**src/rtl/mem_ring_requester_if.sv**
```systemverilog
// Client-side request/response bundle for mem_ring_requester.
// master = local client (core/cache), slave = ring requester.
interface mem_ring_requester_if;
    logic         reqValid;
    logic         reqReady;
    logic         reqRead;
    logic [25:0]  reqAddr;
    logic [127:0] reqWData;
    logic         rdValid;
    logic [127:0] rdData;

    modport master (
        output reqValid, reqRead, reqAddr, reqWData,
        input  reqReady, rdValid, rdData
    );

    modport slave (
        input  reqValid, reqRead, reqAddr, reqWData,
        output reqReady, rdValid, rdData
    );
endinterface

```
**src/rtl/mem_ring_requester.sv**
```systemverilog
// Memory ring initiator: one line request at a time onto the ring, read lines reassembled from RDreturn.
// Optional read-return watchdog enabled by defining MRR_TIMEOUT_EN.
module mem_ring_requester #(
    parameter logic [3:0]  MY_ID           = 4'd1,
    parameter int unsigned MAX_OUTSTANDING = 4,
    parameter int unsigned TIMEOUT_CYCLES  = 4096
) (
    input  logic                        clock,
    input  logic                        reset,
    input  logic [31:0]                 RingIn,
    input  logic [3:0]                  SlotTypeIn,
    input  logic [3:0]                  SourceIn,
    output logic [31:0]                 RingOut,
    output logic [3:0]                  SlotTypeOut,
    output logic [3:0]                  SourceOut,
    input  logic [31:0]                 RDreturn,
    input  logic [3:0]                  RDdest,
    mem_ring_requester_if.slave         req_if,
    output logic                        protoErr,
    output logic                        rdTimeout
);

    localparam logic [1:0] S_IDLE   = 2'd0;
    localparam logic [1:0] S_PEND   = 2'd1;
    localparam logic [1:0] S_WDATA  = 2'd2;
    localparam logic [1:0] S_TOKOUT = 2'd3;

    localparam logic [3:0] SLOT_NULL      = 4'h0;
    localparam logic [3:0] SLOT_TOKEN     = 4'h1;
    localparam logic [3:0] SLOT_ADDRESS   = 4'h2;
    localparam logic [3:0] SLOT_WRITEDATA = 4'h3;

    localparam logic [3:0] MAX_OUT = 4'(MAX_OUTSTANDING);

    if (MY_ID == 4'd0 || MAX_OUTSTANDING < 1 || MAX_OUTSTANDING > 15 ||
        TIMEOUT_CYCLES < 1 || TIMEOUT_CYCLES > 65535) begin : g_param_check
        $error("mem_ring_requester: illegal parameter value");
    end

    logic [1:0]   state_q, state_d;
    logic         hold_read_q, hold_read_d;
    logic [25:0]  hold_addr_q, hold_addr_d;
    logic [127:0] hold_wdata_q, hold_wdata_d;
    logic [1:0]   wcnt_q, wcnt_d;
    logic [3:0]   outst_q, outst_d;
    logic [1:0]   rcnt_q, rcnt_d;
    logic [95:0]  rbuf_q, rbuf_d;
    logic         rd_valid_q, rd_valid_d;
    logic [127:0] rd_data_q, rd_data_d;
    logic         proto_err_q, proto_err_d;

    logic         rd_match;
    logic         issue_read;
    logic         line_done;
    logic [31:0]  addr_word;
    logic [31:0]  wword;

    assign rd_match  = (RDdest == MY_ID);
    assign addr_word = {3'b000, hold_read_q, 2'b00, hold_addr_q};

    always_comb begin
        case (wcnt_q)
            2'd0:    wword = hold_wdata_q[31:0];
            2'd1:    wword = hold_wdata_q[63:32];
            2'd2:    wword = hold_wdata_q[95:64];
            default: wword = hold_wdata_q[127:96];
        endcase
    end

    always_comb begin
        state_d      = state_q;
        hold_read_d  = hold_read_q;
        hold_addr_d  = hold_addr_q;
        hold_wdata_d = hold_wdata_q;
        wcnt_d       = wcnt_q;
        outst_d      = outst_q;
        rcnt_d       = rcnt_q;
        rbuf_d       = rbuf_q;
        rd_valid_d   = 1'b0;
        rd_data_d    = rd_data_q;
        proto_err_d  = proto_err_q;
        issue_read   = 1'b0;
        line_done    = 1'b0;
        SlotTypeOut  = SlotTypeIn;
        RingOut      = RingIn;
        SourceOut    = SourceIn;

        case (state_q)
            S_IDLE: begin
                if (req_if.reqValid) begin
                    hold_read_d  = req_if.reqRead;
                    hold_addr_d  = req_if.reqAddr;
                    hold_wdata_d = req_if.reqWData;
                    state_d      = S_PEND;
                end
            end
            S_PEND: begin
                // A read blocked by the outstanding limit lets the token pass untouched.
                if (SlotTypeIn == SLOT_TOKEN && (!hold_read_q || outst_q < MAX_OUT)) begin
                    SlotTypeOut = SLOT_ADDRESS;
                    RingOut     = addr_word;
                    SourceOut   = MY_ID;
                    issue_read  = hold_read_q;
                    wcnt_d      = 2'd0;
                    state_d     = hold_read_q ? S_TOKOUT : S_WDATA;
                end
            end
            S_WDATA: begin
                SlotTypeOut = SLOT_WRITEDATA;
                RingOut     = wword;
                SourceOut   = MY_ID;
                wcnt_d      = wcnt_q + 2'd1;
                if (wcnt_q == 2'd3) state_d = S_TOKOUT;
                if (SlotTypeIn != SLOT_NULL) proto_err_d = 1'b1;
            end
            default: begin
                SlotTypeOut = SLOT_TOKEN;
                RingOut     = '0;
                SourceOut   = '0;
                state_d     = S_IDLE;
                if (SlotTypeIn != SLOT_NULL) proto_err_d = 1'b1;
            end
        endcase

        if (rd_match) begin
            if (outst_q == 4'd0) begin
                proto_err_d = 1'b1;
            end else begin
                rcnt_d = rcnt_q + 2'd1;
                case (rcnt_q)
                    2'd0: rbuf_d[31:0]  = RDreturn;
                    2'd1: rbuf_d[63:32] = RDreturn;
                    2'd2: rbuf_d[95:64] = RDreturn;
                    default: begin
                        line_done  = 1'b1;
                        rd_valid_d = 1'b1;
                        rd_data_d  = {RDreturn, rbuf_q};
                    end
                endcase
            end
        end

        case ({issue_read, line_done})
            2'b10:   outst_d = outst_q + 4'd1;
            2'b01:   outst_d = outst_q - 4'd1;
            default: outst_d = outst_q;
        endcase

        if (reset) begin
            SlotTypeOut = SLOT_NULL;
            RingOut     = '0;
            SourceOut   = '0;
        end
    end

    always_ff @(posedge clock) begin
        if (reset) begin
            state_q      <= S_IDLE;
            hold_read_q  <= 1'b0;
            hold_addr_q  <= '0;
            hold_wdata_q <= '0;
            wcnt_q       <= '0;
            outst_q      <= '0;
            rcnt_q       <= '0;
            rbuf_q       <= '0;
            rd_valid_q   <= 1'b0;
            rd_data_q    <= '0;
            proto_err_q  <= 1'b0;
        end else begin
            state_q      <= state_d;
            hold_read_q  <= hold_read_d;
            hold_addr_q  <= hold_addr_d;
            hold_wdata_q <= hold_wdata_d;
            wcnt_q       <= wcnt_d;
            outst_q      <= outst_d;
            rcnt_q       <= rcnt_d;
            rbuf_q       <= rbuf_d;
            rd_valid_q   <= rd_valid_d;
            rd_data_q    <= rd_data_d;
            proto_err_q  <= proto_err_d;
        end
    end

    assign req_if.reqReady = (state_q == S_IDLE) && !reset;
    assign req_if.rdValid  = rd_valid_q;
    assign req_if.rdData   = rd_data_q;
    assign protoErr        = proto_err_q;

`ifdef MRR_TIMEOUT_EN
    localparam logic [15:0] TLIMIT = 16'(TIMEOUT_CYCLES);

    logic [15:0] wd_cnt_q, wd_cnt_d;
    logic        rd_timeout_q, rd_timeout_d;

    // Counter saturates at the limit so the flag cannot be missed by wrapping.
    always_comb begin
        wd_cnt_d     = wd_cnt_q;
        rd_timeout_d = rd_timeout_q;
        if (outst_q == 4'd0 || rd_match) begin
            wd_cnt_d = '0;
        end else if (wd_cnt_q != TLIMIT) begin
            wd_cnt_d = wd_cnt_q + 16'd1;
        end
        if (wd_cnt_d == TLIMIT) rd_timeout_d = 1'b1;
    end

    always_ff @(posedge clock) begin
        if (reset) begin
            wd_cnt_q     <= '0;
            rd_timeout_q <= 1'b0;
        end else begin
            wd_cnt_q     <= wd_cnt_d;
            rd_timeout_q <= rd_timeout_d;
        end
    end

    assign rdTimeout = rd_timeout_q;
`else
    assign rdTimeout = 1'b0;
`endif

endmodule

```
**src/flat_wrapper.sv**
```systemverilog
// flat-port wrapper written by rule: the top's interface ports become plain ports
module mem_ring_requester_flat 
#(
    parameter logic [3:0]  MY_ID           = 4'd1,
    parameter int unsigned MAX_OUTSTANDING = 4,
    parameter int unsigned TIMEOUT_CYCLES  = 4096
)
  (clock, reset, RingIn, SlotTypeIn, SourceIn, RingOut, SlotTypeOut, SourceOut, RDreturn, RDdest, protoErr, rdTimeout, req_if_reqValid, req_if_reqRead, req_if_reqAddr, req_if_reqWData, req_if_reqReady, req_if_rdValid, req_if_rdData);
  mem_ring_requester_if req_if_i ();
  input  logic clock;
  input  logic reset;
  input  logic [31:0] RingIn;
  input  logic [3:0] SlotTypeIn;
  input  logic [3:0] SourceIn;
  output logic [31:0] RingOut;
  output logic [3:0] SlotTypeOut;
  output logic [3:0] SourceOut;
  input  logic [31:0] RDreturn;
  input  logic [3:0] RDdest;
  output logic protoErr;
  output logic rdTimeout;
  input wire logic [$bits(req_if_i.reqValid)-1:0] req_if_reqValid;
  input wire logic [$bits(req_if_i.reqRead)-1:0] req_if_reqRead;
  input wire logic [$bits(req_if_i.reqAddr)-1:0] req_if_reqAddr;
  input wire logic [$bits(req_if_i.reqWData)-1:0] req_if_reqWData;
  output wire logic [$bits(req_if_i.reqReady)-1:0] req_if_reqReady;
  output wire logic [$bits(req_if_i.rdValid)-1:0] req_if_rdValid;
  output wire logic [$bits(req_if_i.rdData)-1:0] req_if_rdData;
  assign req_if_i.reqValid = req_if_reqValid;
  assign req_if_i.reqRead = req_if_reqRead;
  assign req_if_i.reqAddr = req_if_reqAddr;
  assign req_if_i.reqWData = req_if_reqWData;
  assign req_if_reqReady = req_if_i.reqReady;
  assign req_if_rdValid = req_if_i.rdValid;
  assign req_if_rdData = req_if_i.rdData;
  mem_ring_requester #(.MY_ID(MY_ID), .MAX_OUTSTANDING(MAX_OUTSTANDING), .TIMEOUT_CYCLES(TIMEOUT_CYCLES)) u_core (.clock(clock), .reset(reset), .RingIn(RingIn), .SlotTypeIn(SlotTypeIn), .SourceIn(SourceIn), .RingOut(RingOut), .SlotTypeOut(SlotTypeOut), .SourceOut(SourceOut), .RDreturn(RDreturn), .RDdest(RDdest), .req_if(req_if_i), .protoErr(protoErr), .rdTimeout(rdTimeout));
endmodule
```
**config.mk**
```make
export PLATFORM = ihp-sg13g2
export DESIGN_NAME = mem_ring_requester_flat
export DESIGN_NICKNAME = d
export VERILOG_FILES = /design/src/rtl/mem_ring_requester_if.sv /design/src/rtl/mem_ring_requester.sv /design/src/flat_wrapper.sv
export SDC_FILE = /design/constraint.sdc
export NUM_CORES = 1
export LEC_CHECK = 0
export CORE_UTILIZATION = 52
export DETAILED_ROUTE_END_ITERATION = 6
export DONT_BUFFER_PORTS = 1
export PLACE_DENSITY = 0.77
export SYNTH_ARGS = -nofsm -noshare
export SYNTH_HDL_FRONTEND = slang
export SYNTH_SLANG_ARGS = --single-unit
```
**constraint.sdc**
```tcl
create_clock -name clock -period 2.1 [get_ports clock]
set_clock_uncertainty 0.15 [all_clocks]
set_input_delay 0.42 -clock clock [delete_from_list [all_inputs] [get_ports clock]]
set_output_delay 0.42 -clock clock [all_outputs]
set_load 0.02 [all_outputs]
```
Yosys cells after proc, flatten, opt, wreduce, memory -nomap -nowiden
Cells that the tools add are included.
{ "classes": {"add_sub_neg": 4, "magnitude_cmp": 1, "n_eq_ne": 14, "n_mux": 27, "bitwise_logic": 2, "n_reduce_logical": 22} }
{ "ops": {"columns": ["cell", "n"], "rows": [
  ["case mux 32 bit (3 select lines)", 2],
  ["two-way mux 32 bit", 2],
  ["case mux 4 bit (3 select lines)", 2],
  ["two-way mux 4 bit", 4],
  ["AND reduction 3 bit", 5],
  ["equality test 2 bit, second input constant", 5],
  ["two-way mux 1 bit", 10],
  ["equality test 2 x 1 -> 1 bit, second input constant", 4],
  ["equality test 4 x 1 -> 1 bit, second input constant", 2],
  ["two-way mux 2 bit", 4],
  ["case mux 4 bit (2 select lines)", 1],
  ["logical NOT 2 bit", 3],
  ["case mux 2 bit (3 select lines)", 1],
  ["AND reduction 2 bit", 3],
  ["adder 2 x 1 -> 2 bit, second input constant", 2],
  ["adder 4 x 1 -> 4 bit, second input constant", 1],
  ["logical NOT 4 bit", 1],
  ["less-than comparator 4 x 3 -> 1 bit, second input constant", 1],
  ["!= test 2 x 1 -> 1 bit, second input constant", 2],
  ["case mux 2 bit (2 select lines)", 1],
  ["nonzero test 2 bit", 2],
  ["nonzero test 4 bit", 1],
  ["subtractor 4 x 1 -> 4 bit, second input constant", 1],
  ["OR reduction 3 bit", 1],
  ["6 further kinds", 9]
]} }
{ "totals": {"regBits": 391, "output_inout_bits": 172, "word_cells": 83} }

Longest topological paths before layout
Gate-level depths: netlist of the first run.
{ "depth": {"ltp_word": 7, "ltp_mapped": 8, "mapped_depth_nobuf": 5} }

Worst setup path before layout of the first run
No wires, ideal clock.
{ "synth_path": {"path_type": "input -> output", "startpoint": "in SlotTypeIn[2]", "endpoint": "out RingOut[7]", "t_arrival_ns": 1.197, "t_required_ns": 1.530, "slack_ns": 0.333, "cell_stages": 7, "path_buffers": 2, "cell_sequence": "nor3_2 and3_1 buf_8 buf_2 nand3_1 a21o_1 o21ai_1"} }
{ "synth_via": {"elab_chain_cells": 5} }
{ "synth_lines": {"columns": ["element", "line", "rtl"], "rows": [
  ["start: declaration", "flat_wrapper.sv:13", "input logic [3:0] SlotTypeIn;"],
  ["equality test 4 x 1 -> 1 bit", "mem_ring_requester.sv:99", "if (SlotTypeIn == SLOT_TOKEN && (!hold_read_q || outst_q < MAX_OUT)) begin"],
  ["logical AND 1 bit", "mem_ring_requester.sv:99", null],
  ["two-way mux 32 bit", "mem_ring_requester.sv:99", null],
  ["case mux 32 bit (3 select lines)", "mem_ring_requester.sv:88", "case (state_q)"],
  ["two-way mux 32 bit", "mem_ring_requester.sv:149", "if (reset) begin"],
  ["end: declaration", "flat_wrapper.sv:15", "output logic [31:0] RingOut;"]
]} }
No other way between the ends.

Worst setup path in the final report of the first run
{ "layout_path": {"startpoint": "reg u_core.outst_q[2]", "endpoint": "out RingOut[17]"} }
{ "layout_via": {"elab_chain_cells": 6} }
{ "layout_lines": {"columns": ["element", "line", "rtl"], "rows": [
  ["start: declaration", "mem_ring_requester.sv:45", "logic [3:0] outst_q, outst_d;"],
  ["start signal: assignment", "mem_ring_requester.sv:175", "outst_q <= outst_d;"],
  ["less-than comparator 4 x 3 -> 1 bit", "mem_ring_requester.sv:99", null],
  ["logical OR 1 bit", "mem_ring_requester.sv:99", null],
  ["logical AND 1 bit", "mem_ring_requester.sv:99", null],
  ["two-way mux 32 bit", "mem_ring_requester.sv:99", null],
  ["case mux 32 bit (3 select lines)", "mem_ring_requester.sv:88", null],
  ["two-way mux 32 bit", "mem_ring_requester.sv:149", null]
]} }
No other way between the ends.

==> flow_metrics.py, run 1 <==
metrics = {
    "status": {
        "outcome": "finished, violations left",
        "violations": "setup timing",
    },
    "power_and_ir_drop": {
        "clkPwrFrac_pct": 36.5,
        "pwr-share-seq_pct": 59.7,
        "power.leakage_nw": 1697,
        "ir_drop_v": 0.01015,
        "p_total_w": 0.01738,
        "comb_power_share_pct": 3.8,
        "power_density_mw_per_mm2": 438.9,
        "internal-power_w": 0.01470,
        "swShare_pct": 15.40,
        "switchingPower_w": 0.002677,
    },
    "timing": {
        "rsz0062_at_grt": "yes",
        "fin_ws_ns": -0.01968,
        "slew_headroom_pct": 86.93,
        "tns_ns": -0.08673,
        "max_freq_ghz": 0.4718,
        "final.period_utilization_pct": 100.9,
        "fin_crit_ns": 2.120,
        "hold_viol_final": 0,
        "setup_viol": 10,
        "worstMarginPinSlew_ns": 0.3278,
        "maxSlewViolCount": 0,
        "drv_fanout": 0,
    },
    "synth": {
        "synth-seq-cells": 391,
        "ys_types": 35,
        "avgSynthCellArea_um2": 16.84,
        "postSynthCellCount": 2000,
        "yosysTopAreaCell": "dfrbpq_1",
        "yosys_warnings": 1,
        "synth_top_area_share_pct": 56.87,
        "syn-cell-area_mm2": 0.03368,
        "synthTopCellsByArea": "dfrbpq_1 (57%), nand2_1 (17%), a21oi_1 (11%), mux4_1 (3.6%), buf_1 (1.8%)",
        "synth-seq-area-share_pct": 56.87,
        "ys.flop_type": "dfrbpq_1",
    },
    "clock_network": {
        "htree_levels": 3,
        "clkSinkCount": 391,
        "clkLatencyLatePin_ns": 0.34,
        "root_buffer": "buf_8",
        "cts_tree": "done",
        "cts_max_path_buffers": 3,
        "cts_buffers": 58,
        "cts.clk_slew.worst_paths_ns": 0.03,
    },
    "drt": {
        "avgViaCountPerCell": 5.971,
        "antenna_left": 0,
        "dr_total_vias": 14994,
        "dr_wl_metal4_um": 3262,
        "routed_wl_um": 74900,
        "drt-initial-drc-count": 1089,
        "drt-metal2-wl_um": 38080,
        "wl_metal3_um": 33440,
        "wl_per_cell_um": 29.83,
        "dr.pass1.iters": 5,
        "drc": 0,
    },
    "global_routing": {
        "antenna_found_initial": 0,
        "grt_pass1_wl_um": 110500,
        "overflow": 0,
        "grt_max_degree": 404,
        "track_usage_pct": 11.32,
        "grt_pass1_vias": 14790,
    },
    "place": {
        "gp_congestion": 0.6059,
        "place_inst": 2428,
        "dpl.hpwl_um": 58310,
        "pre_cts_ws_ns": -0.0009442,
        "placedInstanceArea_mm2": 0.03640,
        "io_buffers": 0,
    },
    "final_layout": {
        "seq_area_mm2": 0.01917,
        "nFillCells": 3126,
        "multi_input_area_mm2": 0.01277,
        "synthToLayoutAreaGrowth_pct": 17.56,
        "diodes": 0,
        "nets": 2739,
        "mostFrequentLayoutCells": "nand2_1 (789), a21oi_1 (413), tiehi (391)",
        "fin_area_mm2": 0.03960,
        "final_common_cell": "nand2_1",
        "drive_gt1_share_pct": 6.213,
        "instances_no_fill": 2511,
    },
    "worst_hold_path": {
        "hp-class": "in -> reg",
    },
    "floorplan": {
        "ios": 406,
        "die_x_um": 289.5,
        "core_mm2": 0.06335,
        "nWellTaps": 0,
        "die_h_um": 289.5,
        "die_area_mm2": 0.08381,
        "start_util_pct": 53.17,
        "rows": 66,
    },
    "worst_setup_path": {
        "worst-endpoint-arrival_ns": 1.55,
        "cp-end-kind": "output port",
        "crit_type": "reg -> out",
        "startpoint_type": "register",
        "cp_max_fo": 5,
        "required_ns": 1.53,
    },
    "job": {
        "maxCapViolCount": 0,
    },
}
## routing by layer
metal | share of wire [%] | GRT usage (%)
Metal5 | 0.16 | 0
Metal4 | 4.4 | 0.4088
Metal3 | 45 | 17.89
Metal2 | 51 | 28.06
## worst max-delay path, stage by stage (launching register included)
cell and delay (ns):
dfrbpq_2 0.18, o21ai_1 0.09, buf_2 0.11, and3_2 0.25
buf_8 0.12, buf_8 0.07, nand3_1 0.08, a21o_1 0.13
o21ai_1 0.05, buf_2 0.13
## worst paths after layout
path	start	end	slack (ns)	cells past startpoint
max	u_core.outst_q[2]	RingOut[17]	-0.02	9
min	reset	u_core.hold_addr_q[5]	0.04	1
max reg2reg	u_core.state_q[0]	u_core.hold_wdata_q[27]	0.38	8
min reg2reg	u_core.rbuf_q[40]	u_core.req_if.rdData[40]	0.14	2
## power by group through the flow
stage	registers, W	logic [W]	clock network (W)
final	0.0104	0.000657	0.00634
after CTS	0.0104	0.000615	0.00639
after global routing	0.0104	0.000736	0.00666
after floorplan	0.0104	0.000507	0
after detailed placement	0.0105	0.000606	0
after global placement	0.0105	0.000589	0
## synthesized netlist by cell type, drive strengths merged (3+ instances only)
| cell | count |
|---|---|
| nand2 | 791 |
| a21oi | 414 |
| dfrbpq | 391 |
| buf | 166 |
| nor2b | 37 |
| mux4 | 32 |
| o21ai | 32 |
| nand3 | 28 |
| a21o | 26 |
| nor2 | 26 |
| and2 | 10 |
| nor3 | 8 |
| a22oi | 6 |
| inv | 5 |
| mux2 | 4 |
| nand2b | 4 |
| or2 | 4 |
| nand4 | 3 |
| nor4 | 3 |
## cell type report
class	instances	area share [%]
clock inverters	1	0.01375
repair buffers	221	5.141
clock buffers	65	6.951
tie cells	392	7.185
flip-flops and latches	391	48.40
inverters	5	0.06873
multi-input cells	1436	32.24
## per-stage QoR
stage	utilization, %	hold slack (ns)
floorplan	-	0.1233
detailed placement	57.46	0.1342
global placement	57.46	0.1305
CTS	62.09	0.0001565
global route	62.51	0.001184
finish	62.51	0.03594
## flip-flops by register name (all words and copies together) (netlist names)
name	count
u_core.state_q	2
u_core.protoErr	1
u_core.hold_read_q	1
u_core.wcnt_q	2
u_core.rcnt_q	2
u_core.rbuf_q	96
u_core.req_if.rdValid	1
u_core.hold_wdata_q	128
u_core.req_if.rdData	128
u_core.outst_q	4
u_core.hold_addr_q	26
## logic make-up after synthesis
group	after synthesis	synth area share [%]
compound gates	480	13.27
xor+xnor	2	0.08619
buf+inv	171	5.311
flops	391	56.87
mux	36	3.835
other cells	2	0.04309
simple gates	918	20.58
## repair_timing
action                                  CTS  global route
hold endpoints to repair                  1             3
setup buffers                             7             6
resized for setup                        22            31
hold buffers                              1             3
endpoints found under the setup margin   38            38
pin swaps                                10            20
No activity file was read; power rests on OpenSTA's default activity.
==> inputs of run 2 (changes only) <==
clock period = 2.7 ns   (was 2.1 ns; I/O delays follow)
==> run 2 against run 1 <==
  * The run now ends clean
  * Die area unchanged
  * Combinational power down 30%
  * Design area down 2.0%
  * Final cell count down 1.9%
  * Utilization down 1.3 points
  * Count of clock-buffer cells in the layout unchanged
  * Global-route usage down 0.053 points
  * First-iteration DRC count down 7.7%
  * Routed wire length down 0.99%
  * Sequential power down 22%
  * Non-clock buffer count down 47
  * Critical path type unchanged
  * Critical endpoint is now RingOut[7]
==> flow_metrics.py, run 2 (same netlist as run 1, synthesis figures left out) <==
metrics = {
    "floorplan": {
        "ios": 406,
        "die_area_mm2": 0.08381,
        "rows": 66,
        "die_h_um": 289.5,
        "nWellTaps": 0,
        "start_util_pct": 53.17,
        "die_x_um": 289.5,
        "core_mm2": 0.06335,
    },
    "worst_setup_path": {
        "cp.buffers_inverters": 1,
        "crit_type": "reg -> out",
        "startpoint_type": "register",
        "critical-path-top-delay-family": "buffers and inverters",
        "worst-endpoint-arrival_ns": 1.77,
        "cp_cell_sequence": "buf_1 -> mux4_1 -> a21oi_1 -> o21ai_1",
        "slowest_stage": "buf_1",
        "cp_max_fo": 8,
        "cp-end-kind": "output port",
        "required_ns": 2.01,
        "max_stage_delay_ns": 0.44,
    },
    "status": {
        "outcome": "finished, final reports clean",
    },
    "final_layout": {
        "synthToLayoutAreaGrowth_pct": 15.16,
        "nFillCells": 3161,
        "final_common_cell": "nand2_1",
        "nets": 2692,
        "diodes": 0,
        "mostFrequentLayoutCells": "nand2_1 (789), a21oi_1 (414), dfrbpq_1 (391), tiehi (391), buf_1 (164)",
        "drive_gt1_share_pct": 3.409,
    },
    "place": {
        "gp_congestion": 0.6131,
        "io_buffers": 0,
        "dpl.hpwl_um": 58230,
        "pre_cts_ws_ns": 0.3167,
    },
    "drt": {
        "dr_total_vias": 14682,
        "routed_wl_um": 74160,
        "dr.pass1.iters": 5,
        "antenna_left": 0,
        "drt-initial-drc-count": 1005,
        "drc": 0,
        "avgViaCountPerCell": 5.959,
        "wl_metal3_um": 33010,
        "wl_per_cell_um": 30.10,
        "dr_wl_metal4_um": 3057,
        "drt-metal2-wl_um": 38050,
    },
    "global_routing": {
        "track_usage_pct": 11.27,
        "grt_pass1_vias": 14876,
        "grt_max_degree": 404,
        "grt_pass1_wl_um": 110200,
        "overflow": 0,
        "antenna_found_initial": 0,
    },
    "timing": {
        "tns_ns": 0,
        "max_freq_ghz": 0.4057,
        "setup_viol": 0,
        "fin_crit_ns": 2.465,
        "drv_fanout": 0,
        "hold_viol_final": 0,
        "maxSlewViolCount": 0,
        "fin_ws_ns": 0.2350,
        "final.period_utilization_pct": 91.30,
        "worstMarginPinSlew_ns": 0.5102,
        "slew_headroom_pct": 79.65,
        "rsz0062_at_grt": "no",
    },
    "clock_network": {
        "cts_tree": "done",
        "clkLatencyLatePin_ns": 0.34,
        "post-cts-setup-buffer-count": 0,
        "cts_resized": 0,
        "cts_max_path_buffers": 3,
        "htree_levels": 3,
        "root_buffer": "buf_8",
        "cts.clk_slew.worst_paths_ns": 0.03,
        "cts_hold_buf": 0,
        "cts_buffers": 58,
        "clkSinkCount": 391,
    },
    "power_and_ir_drop": {
        "power_density_mw_per_mm2": 347.3,
        "ir_drop_v": 0.006067,
        "power.leakage_nw": 1733,
    },
    "worst_hold_path": {
        "hp-class": "reg -> reg",
    },
    "job": {
        "maxCapViolCount": 0,
    },
}
## run 2: final cells by class
cell class / instances / area [um2] / share of cell area (%)
Inverter: 5 / 27.22 / 0.07016
Tie cell: 392 / 2845 / 7.334
Sequential cell: 391 / 19150 / 49.38
Multi-Input combinational cell: 1436 / 12720 / 32.80
Clock buffer: 65 / 2752 / 7.096
Timing Repair Buffer: 174 / 1281 / 3.302
Clock inverter: 1 / 5.443 / 0.01403
## run 2: final timing paths
| path | end | cells after the start | start | slack [ns] |
|---|---|---|---|---|
| setup / recovery | RingOut[7] | 4 | u_core.wcnt_q[0] | 0.24 |
| hold / removal | u_core.req_if.rdData[14] | 2 | u_core.rbuf_q[14] | 0.14 |
| setup reg to reg | u_core.hold_wdata_q[88] | 9 | u_core.state_q[1] | 0.75 |
| hold reg to reg | u_core.req_if.rdData[14] | 2 | u_core.rbuf_q[14] | 0.14 |
## run 2: layer usage
layer	vias to the layer above	share of wire [%]	global-route usage [%]
Metal1	7498	-	-
Metal2	6786	51	27.92
Metal3	394	45	17.78
Metal4	4	4.1	0.4445
Metal5	-	0.059	0
## run 2: through the flow
stage | utilization, % | cells | total power (W) | cell area [um2] | hold slack (ns)
3_3_place_gp | 56.88 | 2398 | 0.008567 | 36030 | 0.1276
6_report | 61.23 | 2464 | 0.01347 | 38790 | 0.1377
3_5_place_dp | 56.88 | 2398 | 0.008585 | 36030 | 0.1310
5_1_grt | 61.23 | 2464 | 0.01379 | 38790 | 0.1146
2_1_floorplan | - | 2390 | 0.008509 | 36510 | 0.1233
4_1_cts | 61.23 | 2464 | 0.01350 | 38790 | 0.1219
## run 2: where the power goes
group / internal [W] / switching, W
sequential: 0.00802 / 0.0000530
clock: 0.00324 / 0.00170
combinational: 0.000143 / 0.000320
total: 0.0114 / 0.00207
## run 2: worst register-to-register path: stages, from the launching register on
cell and delay (ns):
dfrbpq_1 0.23, buf_1 0.19, nor2_1 0.13, and2_1 0.20, buf_1 0.15, buf_1 0.21, buf_1 0.17, buf_1 0.16
nand2_1 0.12, a21oi_1 0.09
==> inputs of run 3 (changes only) <==
ABC_AREA = 1   (was unset)
CTS_BUF_LIST = sg13g2_buf_4 sg13g2_buf_8 sg13g2_buf_16   (was unset)
PLACE_DENSITY = 0.78   (was 0.77)
==> run 3 against run 2 <==
  * First-iteration DRC count grew 21%
  * Power increased by 1.6%
  * Non-clock buffer count increased by 81
  * Synthesized cell count shrank 4.3%
  * Die area decreased by 4.5%
  * Critical path depth increased by 3
  * Routed wire length rose by 3.0%
  * Hold slack got worse by 0.028 ns
  * Via count up 3.8%
  * Worst setup slack improved by 0.0043 ns
==> flow_metrics.py, run 3 <==
metrics = {
    "global_routing": {
        "track_usage_pct": 12.18,
        "gr-usage-metal3_pct": 18.01,
        "overflow": 0,
        "metal2_usage_pct": 31.44,
        "grt_max_degree": 44,
        "antenna_found_initial": 0,
        "use_metal4_pct": 0.6712,
        "grt_pass1_vias": 14635,
        "top_usage_layer": "Metal2",
        "grt_pass1_wl_um": 112100,
    },
    "synth": {
        "yosys_warnings": 1,
        "synth-seq-area-share_pct": 59.97,
        "synth_top_area_share_pct": 59.97,
        "yosysTopAreaCell": "dfrbpq_1",
        "postSynthCellCount": 1914,
        "syn-cell-area_mm2": 0.03195,
        "yosysMostFrequentCell": "a21oi_1",
        "netlist_top_cells_count": "a21oi_1 (422), o21ai_1 (410), dfrbpq_1 (391)",
        "ys.flop_type": "dfrbpq_1",
        "synth-seq-cells": 391,
        "avgSynthCellArea_um2": 16.69,
        "ys_types": 26,
        "synthTopCellsByArea": "dfrbpq_1 (60%), a21oi_1 (12%), o21ai_1 (12%), inv_1 (5.1%), a22oi_1 (3.1%)",
    },
    "drt": {
        "wl_per_cell_um": 31.05,
        "avgViaCountPerCell": 6.196,
        "antenna_left": 0,
        "drt-initial-drc-count": 1218,
        "drc": 0,
        "dr_total_vias": 15243,
        "routed_wl_um": 76380,
        "dr.pass1.iters": 5,
    },
    "timing": {
        "worstMarginPinSlew_ns": 0.6292,
        "final.period_utilization_pct": 91.14,
        "slew_headroom_pct": 74.91,
        "hold_viol_final": 0,
        "rsz0062_at_grt": "no",
        "tns_ns": 0,
        "drv_fanout": 0,
        "max_freq_ghz": 0.4064,
        "fin_crit_ns": 2.461,
        "maxSlewViolCount": 0,
        "setup_viol": 0,
    },
    "worst_setup_path": {
        "startpoint_type": "register",
        "required_ns": 2.01,
        "slowest_stage": "nor2_1",
        "cp_max_fo": 8,
        "max_stage_delay_ns": 0.28,
        "cp-end-kind": "output port",
        "critical-path-top-delay-family": "compound AO/OA/AOI/OAI gates",
        "cp_cell_sequence": "nor2_1 -> buf_1 -> buf_1 -> a22oi_1 -> nand2_1 -> a22oi_1 -> a21oi_1",
        "crit_type": "reg -> out",
        "cp.buffers_inverters": 2,
        "worst-endpoint-arrival_ns": 1.77,
    },
    "final_layout": {
        "mostFrequentLayoutCells": "a21oi_1 (422), o21ai_1 (410), dfrbpq_1 (391), tiehi (391), inv_1 (301)",
        "synthToLayoutAreaGrowth_pct": 19.45,
        "fin_area_mm2": 0.03816,
        "nFillCells": 3032,
        "diodes": 0,
        "seq_area_mm2": 0.01915,
        "instances_no_fill": 2460,
        "final_common_cell": "a21oi_1",
        "drive_gt1_share_pct": 4.228,
        "nets": 2688,
        "multi_input_area_mm2": 0.009836,
    },
    "clock_network": {
        "cts.clk_slew.worst_paths_ns": 0.03,
        "cts_hold_buf": 0,
        "clkSinkCount": 391,
        "clkLatencyLatePin_ns": 0.34,
        "cts_buffers": 58,
        "cts_tree": "done",
        "post-cts-setup-buffer-count": 0,
        "cts_resized": 0,
        "cts_max_path_buffers": 3,
        "root_buffer": "buf_8",
        "htree_levels": 3,
    },
    "power_and_ir_drop": {
        "pwr-share-seq_pct": 59.5,
        "swShare_pct": 16.13,
        "power_density_mw_per_mm2": 358.8,
        "comb_power_share_pct": 4.4,
        "ir_drop_v": 0.004713,
        "power.leakage_nw": 1618,
        "clkPwrFrac_pct": 36.1,
        "switchingPower_w": 0.002209,
        "internal-power_w": 0.01148,
    },
    "place": {
        "gp_congestion": 0.6204,
        "dpl.hpwl_um": 62310,
        "place_inst": 2394,
        "io_buffers": 0,
        "placedInstanceArea_mm2": 0.03540,
    },
    "status": {
        "outcome": "finished, final reports clean",
    },
    "floorplan": {
        "core_mm2": 0.06074,
        "die_h_um": 282.9,
        "rows": 65,
        "die_area_mm2": 0.08001,
        "nWellTaps": 0,
        "ios": 406,
        "die_x_um": 282.9,
        "start_util_pct": 52.60,
    },
    "job": {
        "maxCapViolCount": 0,
    },
    "worst_hold_path": {
        "hp-class": "in -> reg",
    },
}
[run 3: changes by cell type after synthesis, moves of 23 or more]
cell,before,now
nand2_1,789,44
mux4_1,32,0
buf_1,85,115
o21ai_1,32,410
inv_1,5,300
a22oi_1,6,92
nand3_1,28,5
nor2b_1,36,2
[run 3: routing by layer]
| metal | wire length, um | share of wire, % |
|---|---|---|
| Metal5 | 159 | 0.21 |
| Metal4 | 4363 | 5.7 |
| Metal3 | 31930 | 42 |
| Metal2 | 39920 | 52 |
[run 3: area by class of cell]
cell class,count,share of cell area (%)
sequential,391,50.19
tie,392,7.455
clock inverter,1,0.01426
clock buffer,65,7.213
timing repair buffer,255,5.068
inverter,300,4.279
multi-input combinational,1056,25.77
[run 3: worst register-to-register path, stage by stage (launching register included)]
cell	delay, ns
dfrbpq_1	0.22
nor2_1	0.37
nand2_1	0.45
buf_1	0.24
buf_1	0.16
buf_1	0.14
o21ai_1	0.17
a21oi_1	0.07
[run 3: power groups by stage]
stage                     Clock [W]  Combinational, W  Sequential, W
after floorplan                   0          0.000417        0.00819
after global placement            0          0.000559        0.00821
after detailed placement          0          0.000577        0.00821
after CTS                   0.00495          0.000581        0.00815
after global routing        0.00516          0.000672        0.00816
final                       0.00494          0.000600        0.00815
[run 3: kinds of logic (layout without fill, tap and decap cells)]
group,count (synthesis),count (layout),synth area share [%]
AND/OR/NAND/NOR,94,94,2.477
flip-flops,391,391,59.97
XOR/XNOR,3,3,0.1363
buffers and inverters,465,621,9.208
other,2,392,0.04544
AO/OA/AOI/OAI,959,959,28.17
[run 3: per-stage QoR]
stage	setup slack [ns]	power (W)	hold WS (ns)	util, %
2_1_floorplan	0.6534	0.008609	0.1162	-
3_3_place_gp	0.3311	0.008764	0.1240	58.29
3_5_place_dp	0.3084	0.008789	0.1286	58.29
4_1_cts	0.2146	0.01368	0.09950	62.83
5_1_grt	0.05010	0.01399	0.08675	62.83
6_report	0.2393	0.01369	0.1102	62.83
[run 3: worst paths after layout]
path	startpoint	endpoint	slack [ns]	cells past startpoint
hold / removal	reset	u_core.protoErr	0.11	1
setup reg to reg	u_core.state_q[1]	u_core.hold_wdata_q[127]	0.61	7
setup / recovery	u_core.wcnt_q[1]	RingOut[4]	0.24	7
hold reg to reg	u_core.rbuf_q[22]	u_core.req_if.rdData[22]	0.14	2
